--- config.mk ---
export PLATFORM = asap7
export DESIGN_NAME = instr_issue_encoder
export DESIGN_NICKNAME = d
export VERILOG_FILES = /design/src/rtl/instr_issue_encoder.sv
export SDC_FILE = /design/constraint.sdc
export NUM_CORES = 1
export LEC_CHECK = 0
export ABC_AREA = 1
export BUFFER_PORTS_ARGS = -buffer_cell BUFx2_ASAP7_75t_R
export CAP_MARGIN = 20
export CORE_ASPECT_RATIO = 0.5
export CORE_MARGIN = 2
export CORE_UTILIZATION = 59
export CORNER = TC
export DETAILED_ROUTE_END_ITERATION = 12
export PLACE_DENSITY = 0.86
export SLEW_MARGIN = 20
export SYNTH_ARGS = -nofsm -noshare
export SYNTH_HDL_FRONTEND = slang
export SYNTH_SLANG_ARGS = --single-unit
--- constraint.sdc ---
# times in ps, capacitances in fF
create_clock -name clk -period 289 [get_ports clk]
set_input_delay 43.35 -clock clk [delete_from_list [all_inputs] [get_ports clk]]
set_output_delay 43.35 -clock clk [all_outputs]
set_load 3 [all_outputs]
--- src/rtl/instr_issue_encoder.sv ---
// Encodes op descriptors into 32-bit decoder words and issues one per clock.
// Optional RAW bubble insertion under INSTR_ISSUE_HAZARD_NOP_EN.
module instr_issue_encoder #(
  parameter int DEPTH      = 4,
  parameter int HAZARD_GAP = 2
) (
  input  logic        clk,
  input  logic        rst,
  input  logic        in_valid,
  output logic        in_ready,
  input  logic [2:0]  in_op,
  input  logic [4:0]  in_ra,
  input  logic [4:0]  in_rb,
  input  logic [4:0]  in_rd,
  input  logic [15:0] in_imm,
  output logic [31:0] instr_out,
  output logic        instr_real,
  output logic [15:0] issue_count
);

  localparam int AW = (DEPTH > 1) ? $clog2(DEPTH) : 1;
  localparam logic [31:0] NOP_W = 32'h0400_029F;

  logic [31:0]   r_mem [DEPTH];
  logic [AW-1:0] r_wptr;
  logic [AW-1:0] r_rptr;
  logic [AW:0]   r_count;

  logic        w_push;
  logic        w_pop;
  logic        w_empty;
  logic        w_stall;
  logic [31:0] w_enc;
  logic [31:0] w_head;

  always_comb begin
    w_enc = NOP_W;
    unique case (in_op)
      3'd0: w_enc = NOP_W;
      3'd1: w_enc = {6'b000001, in_ra, in_rb, in_rd, 5'd10, 6'd32};
      3'd2: w_enc = {6'b000001, in_ra, in_rb, in_rd, 5'd10, 6'd34};
      3'd3: w_enc = {6'b000001, in_ra, in_rb, in_rd, 5'd10, 6'd36};
      3'd4: w_enc = {6'b000001, in_ra, in_rb, in_rd, 5'd10, 6'd37};
      3'd5: w_enc = {6'b000001, in_ra, in_rb, in_rd, 5'd10, 6'd50};
      3'd6: w_enc = {6'b000010, in_ra, in_rd, in_imm};
      3'd7: w_enc = {6'b000011, in_ra, in_rb, in_imm};
      default: w_enc = NOP_W;
    endcase
  end

  assign w_empty  = (r_count == '0);
  assign in_ready = (r_count != (AW+1)'(DEPTH));
  assign w_push   = in_valid && in_ready;
  assign w_pop    = !w_empty && !w_stall;
  assign w_head   = r_mem[r_rptr];

  always_ff @(posedge clk) begin
    if (w_push && !rst) r_mem[r_wptr] <= w_enc;
  end

  always_ff @(posedge clk) begin
    if (rst) begin
      r_wptr      <= '0;
      r_rptr      <= '0;
      r_count     <= '0;
      instr_out   <= NOP_W;
      instr_real  <= 1'b0;
      issue_count <= '0;
    end else begin
      if (w_push) r_wptr <= r_wptr + 1'b1;
      if (w_pop)  r_rptr <= r_rptr + 1'b1;
      case ({w_push, w_pop})
        2'b10:   r_count <= r_count + 1'b1;
        2'b01:   r_count <= r_count - 1'b1;
        default: r_count <= r_count;
      endcase
      if (w_pop) begin
        instr_out   <= w_head;
        instr_real  <= 1'b1;
        issue_count <= issue_count + 16'd1;
      end else begin
        instr_out   <= NOP_W;
        instr_real  <= 1'b0;
      end
    end
  end

`ifdef INSTR_ISSUE_HAZARD_NOP_EN
  localparam int GW = $clog2(HAZARD_GAP + 1) + 1;

  logic [GW-1:0] r_gap_cnt;
  logic [4:0]    r_last_dst;
  logic          r_last_vld;

  logic [5:0] w_hop;
  logic [4:0] w_hrs;
  logic [4:0] w_hrt;
  logic       w_rd_rs;
  logic       w_rd_rt;
  logic [4:0] w_dst;
  logic       w_hit;

  assign w_hop = w_head[31:26];
  assign w_hrs = w_head[25:21];
  assign w_hrt = w_head[20:16];

  always_comb begin
    w_rd_rs = 1'b0;
    w_rd_rt = 1'b0;
    w_dst   = '0;
    unique case (1'b1)
      (w_hop == 6'b000001): begin
        w_rd_rs = 1'b1;
        w_rd_rt = 1'b1;
        w_dst   = w_head[15:11];
      end
      (w_hop == 6'b000010): begin
        w_rd_rs = 1'b1;
        w_dst   = w_head[20:16];
      end
      (w_hop == 6'b000011): begin
        w_rd_rs = 1'b1;
        w_rd_rt = 1'b1;
      end
      default: ;
    endcase
  end

  assign w_hit = r_last_vld &&
                 ((w_rd_rs && w_hrs == r_last_dst) ||
                  (w_rd_rt && w_hrt == r_last_dst));
  assign w_stall = !w_empty && w_hit;

  // every filler after a real issue counts toward the gap, idle or stall
  always_ff @(posedge clk) begin
    if (rst) begin
      r_gap_cnt  <= '0;
      r_last_dst <= '0;
      r_last_vld <= 1'b0;
    end else if (w_pop) begin
      r_gap_cnt  <= '0;
      r_last_dst <= w_dst;
      r_last_vld <= (w_dst != 5'd0) && (HAZARD_GAP > 0);
    end else if (r_last_vld) begin
      if (r_gap_cnt == GW'(HAZARD_GAP - 1)) begin
        r_gap_cnt  <= '0;
        r_last_vld <= 1'b0;
      end else begin
        r_gap_cnt  <= r_gap_cnt + 1'b1;
      end
    end
  end
`else
  // no hazard tracking: the gap setting has no effect
  assign w_stall = (HAZARD_GAP < 0);
`endif

endmodule
==> results of run 1 <==
## timing repair
action	4_1_cts	5_1_grt
hold buffers	16	2
resized for setup	0	0
hold endpoints to repair	37	4
## how the worst min path moves through the flow
stage,to,depth (start not counted),from,slack [ps]
final,r_mem[3][0],4,in_imm[0],4
after global routing,r_mem[3][0],4,in_imm[0],1
after CTS,r_mem[2][20],3,in_rb[4],0.2
after detailed placement,r_mem[3][5],1,r_mem[3][5],51
after global placement,r_mem[2][10],1,r_mem[2][10],50
after floorplan,r_mem[0][5],1,r_mem[0][5],49
## through the flow
step           hold WS [ps]  power [mW]  utilization
5_1_grt                1.20        2.03        0.689
2_1_floorplan          49.3        1.36            -
3_5_place_dp           50.8        1.41        0.653
3_3_place_gp           50.2        1.40        0.653
4_1_cts               0.239        1.98        0.688
6_report               4.15        1.98        0.689
## logic make-up after synthesis
group	Yosys count	share of synthesized area
AOI/OAI and AO/OA	333	0.329
DFF	164	0.448
other	1	0.000409
and+or+nand+nor	176	0.149
buffers and inverters	132	0.0735
## state kept, by name (all words and copies together), names as in the netlist
signal / flops
r_mem: 112
instr_out: 28
issue_count: 16
r_count: 3
r_rptr: 2
r_wptr: 2
instr_real: 1
## cell usage in the layout (no fill, tap or decap), types with 2 or more instances in the layout
cell and instances:
OR3x1 56, AOI21x1 97, DFFHQNx1 163, INVx1 70, AND2x2 7, BUFx10 21
INVx3 4, BUFx6f 8, NOR2x1 40, BUFx2 104, NAND2x1 48, AOI22x1 5
INVx2 2, OA211x2 8, BUFx24 2, BUFx3 12, TIELOx1 4, AND3x1 16
AO21x1 102, OA21x2 65, NAND2x2 2, NOR2x2 4, OAI21x1 53
## layer usage
layer  vias up  global-route usage  routed length, um  share of wire
M2        3943               0.188                752           0.35
M1        2888                   -                  -              -
M7           -                   0                  0              0
M3         510               0.172               1040           0.48
M4          83              0.0293                276           0.13
M6           0                   0                  0              0
M5           0              0.0231                 81          0.038
## cell type report
class,instances,share of cell area
sequential,164,0.399
tap,68,0.0165
multi-input combinational,509,0.427
clock inverter,6,0.00426
clock buffer,24,0.0376
inverter,72,0.0265
timing repair buffer,124,0.0881
tie,4,0.00146
## tightest hold or removal path, stage by stage
cell     delay, ps
BUFx2           16
AOI21x1         18
NAND2x1         10
OA21x2          16
## power breakdown
group / switching (mW) / internal, mW / leakage [nW] / total [mW]
registers: 0.0853 / 0.908 / 37.0 / 0.993
logic: 0.200 / 0.206 / 61.3 / 0.406
clock network: 0.252 / 0.328 / 7.22 / 0.581
total: 0.538 / 1.44 / 106 / 1.98
==> results.sh, run 1 <==
export IMPL_run_status="complete, no violations"
export IMPL_areaGrowthSynthToFinish_pct=12.2
export IMPL_cp_top_family="simple AND/OR/NAND/NOR gates"
export IMPL_fmax_ghz=3.52
export IMPL_htree_levels=4
export IMPL_cts_root_buf="BUFx4"
export IMPL_fin_crit_sh=0.984
export IMPL_dp_slack_ps=16.6
export IMPL_finalWirelength_um=2150
export IMPL_min_path_type="input pin to flip-flop"
export IMPL_dieArea_um2=311
export IMPL_rr_worst_depth=6
export IMPL_drc=0
export IMPL_drtIter0Drc=163
export IMPL_ir_drop_mv=5.28
export IMPL_clkTransAtPathRegs_ps=18
export IMPL_post_place_cells=923
export IMPL_power_density_nw_per_um2=16500
export IMPL_grt_max_degree=100
export IMPL_multi_input_area_um2=51.1
export IMPL_cp_slowest_cell="DFFHQNx1"
export IMPL_grt_pass1_wl_um=3460
export IMPL_setup_tns_final_ps=0
export IMPL_hold_violations=0
export IMPL_arrival_ps=353
export IMPL_crit_top_cell="NAND2x2"
export IMPL_critPathRequiredTime_ps=357
export IMPL_diodes=0
export IMPL_dpl_hpwl_um=1410
export IMPL_rows=34
export IMPL_slew_headroom=0.595
export IMPL_drv_slew=0
export IMPL_start_util=0.614
export IMPL_cts_sinks=164
export IMPL_io_buffers=82
export IMPL_n_fill_cell=832
export IMPL_synth_cell_types=26
export IMPL_critical_path_class="flip-flop to flip-flop"
export IMPL_setup_violations=0
export IMPL_synth_largest_area_cell="DFFHQNx1"
export IMPL_ys_flop_type="DFFHQNx1"
export IMPL_die_w_um=23.0
export IMPL_cts_made_buffers=17
export IMPL_synth_cells=806
export IMPL_cts_post_setup_buffers_inserted=0
export IMPL_final_min_clock_period_ps=284
export IMPL_grt_pass1_vias=7016
export IMPL_vias=7424
export IMPL_rsz0062_at_grt="false"
export IMPL_tightest_slew_ps=130
export IMPL_synthTopCellsByArea="DFFHQNx1 45%, AOI21x1 11%, AO21x1 8.4%"
export IMPL_crit_end="r_mem[0][9]"
export IMPL_via_per_inst=7.65
export IMPL_r2r_slack_ps=5
export IMPL_cp_max_fo=99
export IMPL_grtUsageTotal=0.0848
export IMPL_clk_path_buf_depth=2
export IMPL_reg2reg_to="r_mem[0][9]"
export IMPL_synth_avg_cell_area_um2=0.133
export IMPL_r2r_start="r_count[0]"
export IMPL_final_cell_area_um2=120
export IMPL_cts_tree="done"
export IMPL_synthArstFlopShare=0
export IMPL_regArea_um2=47.8
export IMPL_cp_depth=6
export IMPL_routabilityCongestion=0.564
export IMPL_nets=929
export IMPL_end_kind="flip-flop"
export IMPL_fin_ws_ps=4.72
export IMPL_insertion_delay_ps=84
export IMPL_drive_above_1_share=0.270
export IMPL_crit_buf_inv=1
export IMPL_die_y_um=13.5
export IMPL_synthDominantCellAreaShare=0.448
export IMPL_ys_ff_latch=164
export IMPL_crit_chain="AND2x4 -> NAND2x2 -> NAND2x2 -> BUFx10 -> OR3x1 -> OAI21x1"
export IMPL_netlist_area_um2=107
export IMPL_critical_path_startpoint="r_count[0]"
export IMPL_ios=87
export IMPL_power_leakage_nw=106
export IMPL_drv_cap=0
export IMPL_overflow=0
export IMPL_drtPass1Iterations=4
export IMPL_fin_cells=971
export IMPL_antenna_left=0
export IMPL_post_dp_cell_area_um2=114
export IMPL_core_area_um2=174
export IMPL_seq_area_frac_synth=0.448
export IMPL_yosysMostFrequentCell="DFFHQNx1"
export IMPL_synth_warnings=1
export IMPL_start_kind="flip-flop"
export IMPL_fin_skew_ps=5.32
export IMPL_critical_path_max_stage_delay_ps=68
export IMPL_netlist_top_cells_count="164 x DFFHQNx1, 102 x AO21x1, 97 x AOI21x1, 71 x INVx1, 65 x OA21x2"
export IMPL_routedWlPerCell_um=2.22
No activity file was read; power rests on OpenSTA's default activity.
==> run 2: changes to the inputs <==
--- a/config.mk
+++ b/config.mk
@@ -5,7 +5,6 @@
 export SDC_FILE = /design/constraint.sdc
 export NUM_CORES = 1
 export LEC_CHECK = 0
-export ABC_AREA = 1
 export BUFFER_PORTS_ARGS = -buffer_cell BUFx2_ASAP7_75t_R
 export CAP_MARGIN = 20
 export CORE_ASPECT_RATIO = 0.5
==> constraint.sdc (replaced) <==
# times in ps, capacitances in fF
create_clock -name clk -period 289 [get_ports clk]
set_input_delay 57.8 -clock clk [delete_from_list [all_inputs] [get_ports clk]]
set_output_delay 57.8 -clock clk [all_outputs]
set_load 3 [all_outputs]
==> results.sh, run 2 <==
export IMPL_synthDominantCellAreaShare=0.427
export IMPL_wl_m3_um=1100
export IMPL_end_kind="output port"
export IMPL_start_kind="flip-flop"
export IMPL_nets=994
export IMPL_diodes=0
export IMPL_clk_path_buf_depth=2
export IMPL_crit_chain="INVx2 -> NAND2x1 -> BUFx2"
export IMPL_multi_input_area_um2=52.3
export IMPL_cp_top_family="flip-flops"
export IMPL_regMostFlops="r_mem"
export IMPL_io_buffers=82
export IMPL_setup_violations=0
export IMPL_synth_cell_types=33
export IMPL_htree_levels=4
export IMPL_grt_max_degree=61
export IMPL_synth_avg_cell_area_um2=0.128
export IMPL_grt_pass1_vias=7292
export IMPL_die_y_um=13.7
export IMPL_min_path_type="input pin to flip-flop"
export IMPL_tightest_slew_ps=94.0
export IMPL_ys_flop_type="DFFHQNx1"
export IMPL_areaGrowthSynthToFinish_pct=11.0
export IMPL_ys_ff_latch=164
export IMPL_fin_cells=1039
export IMPL_start_util=0.612
export IMPL_final_cell_area_um2=124
export IMPL_drtPass1Iterations=4
export IMPL_power_leakage_nw=112
export IMPL_crit_end="in_ready"
export IMPL_core_area_um2=183
export IMPL_critical_path_max_stage_delay_ps=66
export IMPL_crit_buf_inv=2
export IMPL_seq_area_frac_synth=0.427
export IMPL_drtIter0Drc=216
export IMPL_run_status="complete, no violations"
export IMPL_layout_commonest_cell="DFFHQNx1"
export IMPL_ir_drop_mv=5.79
export IMPL_dieArea_um2=323
export IMPL_rr_worst_depth=6
export IMPL_r2r_slack_ps=9
export IMPL_fin_crit_sh=0.971
export IMPL_cts_root_buf="BUFx4"
export IMPL_cts_tree="done"
export IMPL_arrival_ps=223
export IMPL_drc=0
export IMPL_cts_made_buffers=17
export IMPL_synth_cells=877
export IMPL_fin_util=0.679
export IMPL_rows=35
export IMPL_cp_max_fo=4
export IMPL_critPathRequiredTime_ps=231
export IMPL_drive_above_1_share=0.356
export IMPL_netlist_area_um2=112
export IMPL_slew_headroom=0.706
export IMPL_layout_common_cells="163 x DFFHQNx1, 147 x INVx1, 93 x BUFx2"
export IMPL_die_w_um=23.5
export IMPL_synthTopCellsByArea="DFFHQNx1 43%, NAND2x1 6.5%, OA21x2 6.1%"
export IMPL_antenna_left=0
export IMPL_netlist_top_cells_count="164 x DFFHQNx1, 148 x INVx1, 83 x NAND2x1, 69 x AO21x1, 67 x OA21x2"
export IMPL_final_min_clock_period_ps=281
export IMPL_ios=87
export IMPL_synth_warnings=1
export IMPL_cp_slowest_cell="DFFHQNx1"
export IMPL_critical_path_startpoint="r_count[2]"
export IMPL_post_dp_cell_area_um2=118
export IMPL_overflow=0
export IMPL_top_regs="r_mem (112), instr_out (28), issue_count (16)"
export IMPL_grt_pass1_wl_um=3640
export IMPL_wl_m2_um=814
export IMPL_regArea_um2=47.9
export IMPL_yosysMostFrequentCell="DFFHQNx1"
export IMPL_largest_reg_flops=112
export IMPL_hold_violations=0
export IMPL_fmax_ghz=3.56
export IMPL_setup_tns_final_ps=0
export IMPL_vias=7870
export IMPL_cp_depth=3
export IMPL_routedWlPerCell_um=2.19
export IMPL_n_fill_cell=851
export IMPL_synthArstFlopShare=0
export IMPL_critical_path_class="flip-flop to output port"
export IMPL_post_place_cells=996
export IMPL_route_m4_wl_um=267
export IMPL_dpl_hpwl_um=1590
export IMPL_drv_slew=0
export IMPL_insertion_delay_ps=86
export IMPL_routabilityCongestion=0.557
export IMPL_clkTransAtPathRegs_ps=16
export IMPL_fin_skew_ps=6.07
export IMPL_via_per_inst=7.57
export IMPL_finalWirelength_um=2280
export IMPL_grtUsageTotal=0.0853
export IMPL_r2r_start="r_count[1]"
export IMPL_drv_cap=0
export IMPL_cts_sinks=164
export IMPL_whs_ps=9.63
export IMPL_power_density_nw_per_um2=16600
export IMPL_synth_largest_area_cell="DFFHQNx1"
export IMPL_reg2reg_to="r_mem[2][20]"
[run 2: cell types whose count changed after synthesis, moves of 9 or more]
cell	previous run	this run
INVx1	71	148
NOR2x1	40	5
OAI21x1	53	19
OA31x2	0	20
OA211x2	8	58
AND4x1	0	21
AND2x2	7	20
BUFx3	7	16
NAND2x1	48	83
AOI21x1	97	38
OR3x1	56	21
AND3x1	16	44
AO21x1	102	69
[run 2: logic make-up (layout without fill, tap and decap cells)]
family | Yosys count | after routing | synth area share
AO/OA/AOI/OAI | 277 | 277 | 0.285
buffers and inverters | 216 | 305 | 0.106
AND/OR/NAND/NOR | 213 | 213 | 0.172
flip-flops | 164 | 164 | 0.427
XOR/XNOR | 6 | 6 | 0.00859
other | 1 | 4 | 0.000390
[run 2: worst min-delay path by stage]
stage,start,endpoint,slack [ps],depth (start not counted)
floorplan,r_mem[2][10],r_mem[2][10],51,1
global placement,r_mem[2][8],r_mem[2][8],52,1
detailed placement,r_mem[2][8],r_mem[2][8],53,1
CTS,in_valid,r_count[0],6,2
global route,in_valid,r_count[0],6,2
finish,in_valid,r_count[0],10,2
[run 2: worst reg2reg max path, stage delays in order (launching register included)]
cell and delay, ps:
DFFHQNx1 56, BUFx3 26, NAND2x1 12, OA21x2 48, NAND2x2 50, BUFx6f 39
OA31x2 35
[run 2: timing repair]
| item | in CTS | in global routing |
|---|---|---|
| setup endpoints to repair | 1 | 1 |
| hold endpoints to repair | 9 | 0 |
| pin swaps | 0 | 0 |
| gates resized for setup | 1 | 0 |
| hold buffers | 9 | 0 |
| setup buffers | 2 | 1 |
[run 2: per-stage QoR]
stage	power (mW)	setup WS, ps
floorplan	1.40	46.3
global placement	1.45	21.4
detailed placement	1.46	17.1
CTS	2.06	4.48
global route	2.11	-0.272
finish	2.06	8.39
[run 2: routing by layer]
layer,track usage,up-vias,part of all wire
M1,-,3074,-
M2,0.189,4169,0.36
M3,0.170,530,0.48
M4,0.0287,95,0.12
M5,0.0282,2,0.043
M6,0,0,0.00044
M7,0,-,0
[run 2: power by group]
| part | total [mW] | internal, mW | switching, mW | leakage, nW |
|---|---|---|---|---|
| clock | 0.620 | 0.353 | 0.267 | 7.94 |
| combinational | 0.442 | 0.247 | 0.195 | 67.1 |
| sequential | 1.00 | 0.909 | 0.0909 | 36.8 |
| total | 2.06 | 1.51 | 0.553 | 112 |
[run 2: final cells by class]
cell class,count,share of cell area
well taps,70,0.0164
repair buffers,125,0.0810
clock inverters,8,0.00598
clock buffers,23,0.0379
tie cells,4,0.00141
multi-input cells,496,0.420
inverters,149,0.0526
flip-flops and latches,164,0.385
==> run 3: changes to the inputs <==
--- a/config.mk
+++ b/config.mk
@@ -9,10 +9,10 @@
 export CAP_MARGIN = 20
 export CORE_ASPECT_RATIO = 0.5
 export CORE_MARGIN = 2
-export CORE_UTILIZATION = 59
+export CORE_UTILIZATION = 62
 export CORNER = TC
 export DETAILED_ROUTE_END_ITERATION = 12
-export PLACE_DENSITY = 0.86
+export PLACE_DENSITY = 0.9
 export SLEW_MARGIN = 20
 export SYNTH_ARGS = -nofsm -noshare
 export SYNTH_HDL_FRONTEND = slang
==> constraint.sdc (replaced) <==
# times in ps, capacitances in fF
create_clock -name clk -period 340 [get_ports clk]
set_input_delay 68 -clock clk [delete_from_list [all_inputs] [get_ports clk]]
set_output_delay 68 -clock clk [all_outputs]
set_load 3 [all_outputs]
==> results.sh, run 3 (synthesized netlist as in run 2, its figures left out) <==
export IMPL_run_status="complete, no violations"
export IMPL_routedWlPerCell_um=2.21
export IMPL_via_per_inst=7.64
export IMPL_whs_ps=3.71
export IMPL_cts_post_setup_buffers_inserted=0
export IMPL_finalWirelength_um=2240
export IMPL_ir_drop_mv=5.62
export IMPL_drtIter0Drc=252
export IMPL_die_y_um=13.5
export IMPL_insertion_delay_ps=86
export IMPL_dpl_hpwl_um=1490
export IMPL_cts_made_buffers=17
export IMPL_layout_commonest_cell="DFFHQNx1"
export IMPL_min_path_type="input pin to flip-flop"
export IMPL_grt_pass1_wl_um=3540
export IMPL_cts_sinks=164
export IMPL_r2r_start="r_count[1]"
export IMPL_diodes=0
export IMPL_fin_util=0.701
export IMPL_core_area_um2=174
export IMPL_drv_slew=0
export IMPL_slew_headroom=0.425
export IMPL_cts_tree="done"
export IMPL_hold_violations=0
export IMPL_htree_levels=4
export IMPL_drv_cap=0
export IMPL_tightest_slew_ps=184
export IMPL_reg2reg_to="r_mem[2][18]"
export IMPL_drc=0
export IMPL_start_util=0.644
export IMPL_post_place_cells=981
export IMPL_ctsResizeCount=0
export IMPL_layout_common_cells="163 x DFFHQNx1, 148 x INVx1, 85 x BUFx2"
export IMPL_io_buffers=82
export IMPL_top_regs="r_mem (112), instr_out (28), issue_count (16)"
export IMPL_dieArea_um2=311
export IMPL_vias=7739
export IMPL_overflow=0
export IMPL_power_leakage_nw=108
export IMPL_areaGrowthSynthToFinish_pct=8.89
export IMPL_grtUsageTotal=0.0876
export IMPL_rows=34
export IMPL_fin_cells=1013
export IMPL_fin_crit_sh=0.949
export IMPL_final_min_clock_period_ps=323
export IMPL_critPathRequiredTime_ps=410
export IMPL_arrival_ps=393
export IMPL_end_kind="flip-flop"
export IMPL_grt_pass1_vias=7035
export IMPL_rr_worst_depth=5
export IMPL_whs_path_depth=2
export IMPL_cp_max_fo=26
export IMPL_worstHoldStart="rst"
export IMPL_critical_path_class="flip-flop to flip-flop"
export IMPL_ios=87
export IMPL_rsz0062_at_grt="false"
export IMPL_antenna_left=0
export IMPL_cts_root_buf="BUFx4"
export IMPL_routabilityCongestion=0.562
export IMPL_fin_skew_ps=6.78
export IMPL_setup_tns_final_ps=0
export IMPL_drive_above_1_share=0.339
export IMPL_clk_path_buf_depth=2
export IMPL_power_density_nw_per_um2=14200
export IMPL_die_w_um=23.0
export IMPL_grt_max_degree=48
export IMPL_setup_violations=0
export IMPL_holdPathEnd="r_count[1]"
export IMPL_clkTransAtPathRegs_ps=17
export IMPL_nets=969
export IMPL_largest_reg_flops=112
export IMPL_fmax_ghz=3.10
export IMPL_drtPass1Iterations=4
export IMPL_r2r_slack_ps=17
export IMPL_postCtsHoldBufs=0
export IMPL_regMostFlops="r_mem"
export IMPL_start_kind="flip-flop"
## run 3: cell count changes in the layout (fill, tap and decap cells not counted), moves of 2 or more
cell	before	now
INVx3	3	5
BUFx2	93	85
INVx5	4	2
BUFx3	27	12
## run 3: final cells by class
class	count	area [um^2]
timing repair buffer	100	7.96
inverter	149	6.53
multi-input combinational	496	52.3
tap	68	1.98
clock buffer	23	4.43
sequential	164	47.9
fill	797	52.0
tie	4	0.175
clock inverter	9	0.802
## run 3: per-layer routing
| layer | track usage | wire length [um] |
|---|---|---|
| M2 | 0.186 | 769 |
| M3 | 0.185 | 1120 |
| M4 | 0.0283 | 259 |
| M5 | 0.0255 | 89 |
| M6 | 0 | 0 |
| M7 | 0 | 0 |
## run 3: per-stage QoR
step	cell area [um^2]	total power, mW	setup slack, ps
5_1_grt	122	1.77	14.7
3_5_place_dp	117	1.23	30.9
6_report	122	1.73	17.4
4_1_cts	122	1.73	28.9
3_3_place_gp	117	1.23	35.5
2_1_floorplan	112	1.19	93.4
## run 3: critical path, stage by stage, from the launching register on
cell      delay, ps
DFFHQNx1         74
NAND2x1          19
OA21x2           35
BUFx3            39
NAND2x2          74
OA31x2           50
## run 3: report_power, final
part	switching (mW)	internal [mW]
Clock	0.226	0.281
Combinational	0.164	0.206
Sequential	0.0777	0.772
Total	0.468	1.26
## run 3: worst max-delay path by stage
stage | cells after the start | start | endpoint
finish | 5 | r_count[1] | r_mem[2][18]
global route | 5 | r_count[1] | r_mem[2][16]
CTS | 3 | r_count[1] | in_ready
detailed placement | 5 | r_count[1] | r_mem[2][17]
global placement | 5 | r_count[1] | r_mem[2][16]
floorplan | 7 | rst | r_mem[1][16]
